File: config.mk
export PLATFORM = asap7
export DESIGN_NAME = sign_extend16
export DESIGN_NICKNAME = d
export VERILOG_FILES = /design/src/rtl/sign_extend16.sv
export SDC_FILE = /design/constraint.sdc
export NUM_CORES = 1
export LEC_CHECK = 0
export BUFFER_PORTS_ARGS = -buffer_cell BUFx2_ASAP7_75t_R
export CORE_MARGIN = 1
export CORE_UTILIZATION = 35
export CORNER = TC
export DETAILED_ROUTE_END_ITERATION = 16
export PLACE_DENSITY_LB_ADDON = 0.05
export SKIP_CTS_REPAIR_TIMING = 1
export SLEW_MARGIN = 30
export SYNTH_ARGS = -nofsm -noshare
export SYNTH_HDL_FRONTEND = slang
export SYNTH_SLANG_ARGS = --single-unit
File: constraint.sdc
# times in ps, capacitances in fF
create_clock -name clk -period 380 [get_ports clk]
set_clock_uncertainty 10 [all_clocks]
set_input_delay 57 -clock clk [delete_from_list [all_inputs] [get_ports clk]]
set_output_delay 57 -clock clk [all_outputs]
set_load 10 [all_outputs]
File: src/rtl/sign_extend16.sv
// Immediate extender for the MIPS datapath: a zero-latency sign extension of a,
// plus a one-stage registered path with selectable extension modes.
module sign_extend16 #(
  parameter int IN_W  = 16,
  parameter int OUT_W = 32
) (
  input  logic             clk,
  input  logic             rst,
  input  logic [IN_W-1:0]  a,
  output logic [OUT_W-1:0] y,
  input  logic [1:0]       mode,
  input  logic             in_valid,
  output logic [OUT_W-1:0] y_q,
  output logic             out_valid
);

  localparam int EXT_W = OUT_W - IN_W;

  typedef enum logic [1:0] {
    MODE_SIGN   = 2'b00,
    MODE_ZERO   = 2'b01,
    MODE_LUI    = 2'b10,
    MODE_BRANCH = 2'b11
  } ext_mode_e;

  logic [OUT_W-1:0] w_sext;
  logic [OUT_W-1:0] w_zext;
  logic [OUT_W-1:0] w_lui;
  logic [OUT_W-1:0] w_br;
  logic [OUT_W-1:0] w_f;
  ext_mode_e        w_mode;

  logic [OUT_W-1:0] r_y_q;
  logic             r_out_valid;

  assign w_sext = {{EXT_W{a[IN_W-1]}}, a};
  assign w_zext = {{EXT_W{1'b0}}, a};
  assign w_lui  = {a, {EXT_W{1'b0}}};
  // Word offset to byte offset; the top two sign bits fall off the end.
  assign w_br   = {w_sext[OUT_W-3:0], 2'b00};

  assign w_mode = ext_mode_e'(mode);

  always_comb begin
    w_f = w_sext;
    case (w_mode)
      MODE_SIGN:   w_f = w_sext;
      MODE_ZERO:   w_f = w_zext;
      MODE_LUI:    w_f = w_lui;
      MODE_BRANCH: w_f = w_br;
      default:     w_f = w_sext;
    endcase
  end

  // Reset wins over in_valid, so a result in flight is dropped on a reset edge.
  always_ff @(posedge clk) begin
    if (!rst) begin
      r_y_q       <= '0;
      r_out_valid <= 1'b0;
    end else begin
      r_out_valid <= in_valid;
      if (in_valid)
        r_y_q <= w_f;
    end
  end

  assign y         = w_sext;
  assign y_q       = r_y_q;
  assign out_valid = r_out_valid;

endmodule

After elaboration in Yosys (flattened, before gate mapping)
Index checks and enable logic that the tools add are counted.
{"block": "totals", "regBits": 33, "in_bits": 21, "output_inout_bits": 65, "wordCells": 7}
{"block": "classes", "n_eq_ne": 3, "muxes": 1, "reduce_logical": 1}
{"cell": "case mux 32 bit (4 select lines)", "n": 1}
{"cell": "equality test 2 bit, second input constant", "n": 2}
{"cell": "equality test 2 x 1 -> 1 bit, second input constant", "n": 1}
{"cell": "zero test 2 bit", "n": 1}

Longest topological paths before layout
Gate-level depths: netlist of run 1.
{"block": "logic_depth", "depth_word": 2, "ltp_mapped": 5, "mapped_depth_nobuf": 4}

Worst setup path before layout of run 1
No wires, ideal clock.
{"block": "synth_timing", "path_type": "input to register", "from": "in in_valid", "to": "reg r_y_q[17] (netlist: y_q[17])", "setup_time_ps": 6.8, "arrival_time_ps": 186.8, "required_time_ps": 363.2, "path_slack_ps": 176.4, "stages": 5, "n_path_buf": 1, "cell_sequence": "INVx1 > AO21x2 > BUFx6f > AO21x1 > OA211x2"}
{"item": "from (decl)", "line_no": "12", "text": "input logic in_valid,"}
{"item": "to (signal assigned)", "line_no": "63", "text": "r_y_q <= w_f;"}
{"item": "to (decl)", "line_no": "33", "text": "logic [OUT_W-1:0] r_y_q;"}

Worst setup path after layout of run 1
{"block": "layout_timing", "from": "reg r_y_q[26] (netlist: y_q[26])", "to": "out y_q[26]"}
{"item": "to (decl)", "line_no": "13", "text": "output logic [OUT_W-1:0] y_q,"}
No word-level cell between the ends.

==> summary.txt, run 1 <==
status = complete, no violations
die area = 101 um2
PortBufs = 85
LEAKAGE = 22.9 nW
Final period util = 60.3%
placement-stage cell area = 27.3 um2
Finished Cell Area = 28.2 um2
Final WS setup = 151 ps
hold path start = a[10]
clock share of power = 26.5%
maximum vdd drop = 0.00197 V
max frequency = 4360 MHz
Iteration-0 DRC Markers = 34
fin. max-slew vios = 0
DRT Wirelength = 580 um
switching share of total power = 36.9%
H-tree depth = 2
RSZ-0062 raised after global routing = false
Syn Nets = 206
syn avg cell area = 0.122 um2
most frequent cells in the layout = BUFx2, INVx1, DFFHQNx1
dpl ws = 130 ps
Pwr Total = 273 uW
Site Rows = 29
PD cells = 9680 nW/um2
pin count of the biggest net entering global routing = 34
GRT Util Overall = 7.25%
Worst EP required = 313 ps
Netlist cell types = 15
share of layout cells above drive strength 1 = 50.8%
fin crit period = 229 ps
TritonCTS Buffers = 5
drt wl/cell = 1.97 um
die height = 10.0 um
Worst Hold Path EP = y_q[12]
TNS Setup = 0 ps
drt pass-1 iters = 3
Critical Path Source Type = flip-flop
Die X = 10.0 um
worst slew pin tran = 95.7 ps
Max-slew headroom = 70.1%
crit-path cells = INVx1, BUFx2
sequential-to-total area share from yosys stat = 42.6%
post-placement cell count = 286
Synth Warn # = 1
global-route wire length before repair = 904 um
CTS root buffer = BUFx2
Final Non-Filler Cells = 294
CTS clock-pin slew for the worst setup and hold paths = 32 ps
Slowest cell on crit path = DFFHQNx1
sw power = 101 uW
Hold Path Depth = 2
Residual DRC = 0
Largest stage delay, worst path = 53 ps
CTS tree = done
final setup fails = 0
synthesis-to-finish area growth = 24.7%
io pins = 86
MaxCap Viol Count = 0
crit path capture type = output port
reg-to-reg slack, setup = 244 ps
vias per inst = 6.25
vias in the first global route = 1,885
Initial Util = 36.1%
Clock Path Buffers = 2
WHS = 18.0 ps
R2R cell count = 3
sequential fraction of design power = 40.8%
Num Clock Sinks = 33
Clock Latency Late Sink = 50 ps
Logic pwr share = 32.6%
grt ovf = 0
final core occ = 45.0%
via count = 1,838
fin nets = 256
ANT cells = 0
GPL Wtd Cong = 0.524
core area = 62.6 um2
cells after synthesis = 185
Antenna Nets Post-Route = 0
type of the tightest min-delay check = in2reg
RR Startpoint = y_q[10]
CP Max Fanout = 2
Yosys reg bits = 33
Detail Placement HPWL = 425 um
Crit Path Class = reg2out
Hold Violations, Final = 0
Internal = 172 uW
CP arrival = 162 ps
most common cell after layout, fill and taps aside = BUFx2
Synth Cell Area = 22.6 um2
R2R Path End = y_q[10]
power groups by stage:
| stage | clock network (mW) | logic (mW) | registers, mW |
|---|---|---|---|
| floorplan | 0 | 0.0734 | 0.116 |
| global placement | 0 | 0.0890 | 0.116 |
| detailed placement | 0 | 0.0892 | 0.116 |
| CTS | 0.0731 | 0.0895 | 0.111 |
| global route | 0.0760 | 0.0918 | 0.112 |
| finish | 0.0724 | 0.0889 | 0.111 |
layer usage:
layer | wire [um] | track usage (%) | vias to the layer above
M1 | - | - | 700
M2 | 226 | 14.8 | 958
M3 | 245 | 13.2 | 138
M4 | 72 | 4.61 | 42
M5 | 34 | 3.06 | 0
M6 | 0 | 0 | 0
M7 | 0 | 0 | -
worst max-delay path: cells and delay by family (launching register included):
family                 cells  cell delay [ps]
flip-flops                 1               53
buffers and inverters      2               56
Yosys cell counts:
| cell type | count | area [um2] |
|---|---|---|
| OA211x2 | 17 | 1.98 |
| OA21x2 | 1 | 0.102 |
| DFFHQNx1 | 33 | 9.62 |
| AO221x1 | 2 | 0.292 |
| BUFx6f | 1 | 0.146 |
| BUFx2 | 40 | 2.92 |
| AO32x1 | 13 | 1.52 |
| AO22x1 | 15 | 1.97 |
| BUFx3 | 2 | 0.175 |
| INVx1 | 36 | 1.57 |
| NOR2x1 | 1 | 0.0875 |
| AO21x2 | 1 | 0.102 |
| XNOR2x1 | 1 | 0.175 |
| AO21x1 | 15 | 1.31 |
| AND2x2 | 7 | 0.612 |
state kept, by name, indices dropped and copies added (netlist names):
register / cells
y_q: 32
out_valid: 1
how the worst max path moves through the flow:
stage	from	slack, ps	end	depth (start not counted)
floorplan	in_valid	176	y_q[17]	5
global placement	in_valid	135	y_q[17]	5
detailed placement	in_valid	130	y_q[22]	5
CTS	y_q[31]	149	y_q[31]	2
global route	y_q[25]	143	y_q[25]	2
finish	y_q[26]	151	y_q[26]	2
cell families (layout without fill, tap and decap cells):
logic type                after synthesis  in the layout  synth area share, %
AOI/OAI and AO/OA                      64             64                 32.2
DFF                                    33             33                 42.6
buffers and inverters                  79            130                 21.3
xor gates and xnor gates                1              1                0.775
and+or+nand+nor                         8              8                 3.10
layout make-up:
| type | count | area, um2 |
|---|---|---|
| Fill cell | 334 | 34.4 |
| Sequential cell | 33 | 9.62 |
| Multi-Input combinational cell | 73 | 8.15 |
| Timing Repair Buffer | 86 | 6.28 |
| Tap cell | 58 | 1.69 |
| Inverter | 36 | 1.57 |
| Clock buffer | 8 | 0.846 |
Power figures use the tool's default switching activity.
==> inputs of run 2 (changes only) <==
ABC_AREA = 1   (was unset)
clock period = 200 ps   (was 380 ps; I/O delays follow)
==> summary.txt, run 2 <==
dpl ws = 8.69 ps
most used routing layer = M3
status = complete, no violations
GRT Util Overall = 6.44%
fin. max-slew vios = 0
WHS = 3.16 ps
R2R cell count = 4
Worst Hold Path EP = y_q[16]
worst slew pin tran = 88.1 ps
Synth Cell Area = 29.4 um2
Critical Path Source Type = flip-flop
Clock Path Buffers = 2
PD cells = 14,600 nW/um2
die height = 11.2 um
share of layout cells above drive strength 1 = 41.2%
cells after synthesis = 262
M2 Use GR = 12.7%
syn avg cell area = 0.112 um2
synthesis-to-finish area growth = 35.9%
hold path start = mode[0]
core area = 81.3 um2
max frequency = 5000 MHz
DRT Wirelength = 664 um
Synth Warn # = 1
die area = 125 um2
Site Rows = 33
CP arrival = 160 ps
post-synth top area share = 32.8%
Clock Latency Late Sink = 51 ps
Iteration-0 DRC Markers = 32
drt pass-1 iters = 2
Residual DRC = 0
max reg flops = 32
vias in the first global route = 2,093
Worst EP required = 160 ps
type of the tightest min-delay check = in2reg
placement-stage cell area = 34.7 um2
Final WS setup = 0.0447 ps
Netlist cell types = 19
global-route wire length before repair = 1010 um
post-placement cell count = 377
grt ovf = 0
H-tree depth = 2
Die X = 11.2 um
io pins = 86
ANT cells = 0
crit path capture type = output port
GR Util M3 = 13.1%
vias per inst = 5.50
TritonCTS Buffers = 5
Detail Placement HPWL = 486 um
most frequent cells in the layout = BUFx2, INVx1, AOI21x1
Yosys reg bits = 33
PortBufs = 85
RSZ-0062 raised after global routing = true
M4 Use GR = 3.04%
commonest cells in the netlist = INVx1, AOI21x1, BUFx2
TNS Setup = 0 ps
Final Non-Filler Cells = 413
CTS root buffer = BUFx2
CTS tree = done
Num Clock Sinks = 33
most common cell after layout, fill and taps aside = BUFx2
Initial Util = 36.1%
Finished Cell Area = 39.9 um2
Final period util = 100%
CP Max Fanout = 2
Max-slew headroom = 72.5%
RR Startpoint = y_q[11]
fin crit period = 200 ps
Main synth FF type = DFFHQNx1
dominant cell type by area after synthesis = DFFHQNx1
LEAKAGE = 37.4 nW
Crit Path Class = reg2out
maximum vdd drop = 0.00412 V
final core occ = 49.1%
via count = 2,271
Hold Violations, Final = 0
GPL Wtd Cong = 0.528
fin nets = 367
ys async rst share = 0%
Pwr Total = 583 uW
fillers = 472
Syn Nets = 283
sequential-to-total area share from yosys stat = 32.8%
Synth area leaders = DFFHQNx1, AOI21x1, BUFx2, NOR2x1, INVx1
Hold Path Depth = 4
MaxCap Viol Count = 0
drt wl/cell = 1.61 um
reg-to-reg slack, setup = 56 ps
pin count of the biggest net entering global routing = 20
CTS clock-pin slew for the worst setup and hold paths = 34 ps
R2R Path End = y_q[11]
count leader, synth = INVx1
final setup fails = 0
Antenna Nets Post-Route = 0
sequential standard cell area = 9.62 um2
area of the multi-input gates = 13.6 um2
-- run 2: cell types whose count changed in the layout (fill, tap and decap cells not counted), moves of 3 or more --
cell     delta
INVx1      +12
NOR2x1     +27
BUFx6f     +29
AOI21x1    +47
AO22x1     -15
BUFx2      -17
NAND2x1    +18
OA211x2    -17
AO32x1     -13
BUFx3      +21
AND2x2      -5
OAI21x1    +14
BUFx4f      +3
-- run 2: cell families (layout without fill, tap and decap cells) --
family	after synthesis	in the layout	synth area share (%)
flops	33	33	32.8
buf+inv	97	182	20.8
compound gates	79	79	29.7
simple gates	53	53	16.8
-- run 2: metal layers --
layer	vias up	share of wire, %	routed length (um)
M1	935	-	-
M2	1159	38	253
M3	120	48	320
M4	57	7.4	49
M5	0	6.0	40
M6	0	0	0
M7	-	0	0
-- run 2: worst max path at each step --
stage	slack, ps	depth (start not counted)	endpoint	start
global placement	10	5	y_q[12]	in_valid
floorplan	19	3	y_q[31]	y_q[31]
global route	-6	2	y_q[11]	y_q[11]
CTS	-11	2	y_q[13]	y_q[13]
detailed placement	9	5	y_q[7]	in_valid
finish	0.04	2	y_q[11]	y_q[11]
-- run 2: layout make-up --
type                       instances  share of cell area (%)
clock buffer                       8                    2.12
inverter                          52                    6.03
multi-input combinational        132                    34.2
sequential                        33                    24.1
tap                               66                    4.82
timing repair buffer             122                    28.7
-- run 2: report_power, final --
part,internal [mW],switching (mW),leakage (nW)
logic,0.0734,0.152,29.0
clock network,0.0720,0.0706,1.02
registers,0.208,0.00671,7.44
-- run 2: critical path, stage by stage (launching register included) --
cell,delay [ps]
DFFHQNx1,63
INVx1,13
BUFx3,31
==> inputs of run 3 (changes only) <==
CORE_UTILIZATION = 46   (was 35)
==> summary.txt, run 3 (synthesis gave the netlist of run 2 again) <==
most common cell after layout, fill and taps aside = BUFx2
Initial Util = 47.2%
Site Rows = 29
Finished Cell Area = 38.3 um2
die height = 9.99 um
Largest stage delay, worst path = 60 ps
CTS root buffer = BUFx2
core area = 62.2 um2
RSZ-0062 raised after global routing = true
TritonCTS Buffers = 5
synthesis-to-finish area growth = 30.3%
maximum vdd drop = 0.00332 V
status = complete, no violations
H-tree depth = 2
Num Clock Sinks = 33
Final period util = 96.7%
Worst EP required = 160 ps
global-route wire length before repair = 918 um
MaxCap Viol Count = 0
Detail Placement HPWL = 450 um
via count = 2,172
PortBufs = 85
PD cells = 13,900 nW/um2
Die X = 9.99 um
vias in the first global route = 2,044
CTS clock-pin slew for the worst setup and hold paths = 31 ps
drt pass-1 iters = 4
fin. max-slew vios = 0
vias per inst = 5.42
Hold Violations, Final = 0
type of the tightest min-delay check = in2reg
crit-path cells = INVx1, BUFx6f
Final WS setup = 6.58 ps
crit path capture type = output port
CTS tree = done
DRT Wirelength = 597 um
worst slew pin tran = 89.1 ps
Critical Path Source Type = flip-flop
GRT Util Overall = 7.27%
Residual DRC = 0
drt wl/cell = 1.49 um
ANT cells = 0
final setup fails = 0
placement-stage cell area = 34.6 um2
grt ovf = 0
die area = 99.8 um2
io pins = 86
CP Max Fanout = 2
pin count of the biggest net entering global routing = 19
most frequent cells in the layout = BUFx2, INVx1, AOI21x1
Clock Path Buffers = 2
Slowest cell on crit path = DFFHQNx1
max frequency = 5170 MHz
Iteration-0 DRC Markers = 13
LEAKAGE = 34.3 nW
Clock Latency Late Sink = 50 ps
GPL Wtd Cong = 0.525
Crit Path Class = reg2out
fin crit period = 193 ps
Max-slew headroom = 72.2%
Antenna Nets Post-Route = 0
share of layout cells above drive strength 1 = 40.2%
max reg flops = 32
fin nets = 364
dpl ws = 11.2 ps
CP arrival = 153 ps
==> run 3: cell types whose count changed in the layout (fill, tap and decap cells not counted), sizes merged <==
| cell | previous run | this run |
|---|---|---|
| BUF | 130 | 126 |
==> run 3: path summary, 6_finish.rpt <==
| check | startpoint | slack, ps | end | cells past startpoint |
|---|---|---|---|---|
| worst max-delay path | y_q[2] | 7 | y_q[2] | 2 |
| worst min-delay path | mode[0] | 4 | y_q[16] | 4 |
| worst max register to register | y_q[11] | 60 | y_q[11] | 4 |
| worst min register to register | y_q[25] | 55 | y_q[25] | 2 |
==> run 3: area by class of cell <==
cell class / instances / area, um2
fill: 375 / 23.9
multi-input combinational: 132 / 13.6
timing repair buffer: 119 / 10.4
sequential: 33 / 9.62
inverter: 52 / 2.39
tap: 58 / 1.69
clock buffer: 7 / 0.554
==> run 3: report_power, final <==
part	internal (mW)	switching, mW
clock	0.0395	0.0628
combinational	0.0666	0.149
sequential	0.208	0.00676
total	0.315	0.219
==> run 3: critical path: cells and delay by family, from the launching register on <==
kind,cells,cell delay [ps]
buffers and inverters,2,42
flip-flops,1,60
==> run 3: routing by layer <==
layer	part of all wire, %	GRT usage [%]	routed length [um]	vias up
M7	0	0	0	-
M6	0	0	0	0
M5	5.2	3.21	31	0
M4	9.7	3.74	58	48
M3	47	13.6	280	117
M2	38	15.2	225	1079
M1	-	-	-	928
==> run 3: through the flow <==
stage,power (mW),hold WS [ps],TNS (ps),util [%],std cells
2_1_floorplan,0.385,28.5,0,-,262
3_3_place_gp,0.421,52.5,0,55.7,370
3_5_place_dp,0.421,53.5,0,55.7,370
4_1_cts,0.518,-7.43,-64.7,56.6,377
5_1_grt,0.551,1.37,-3.35,61.6,401
6_report,0.534,3.72,0,61.6,401
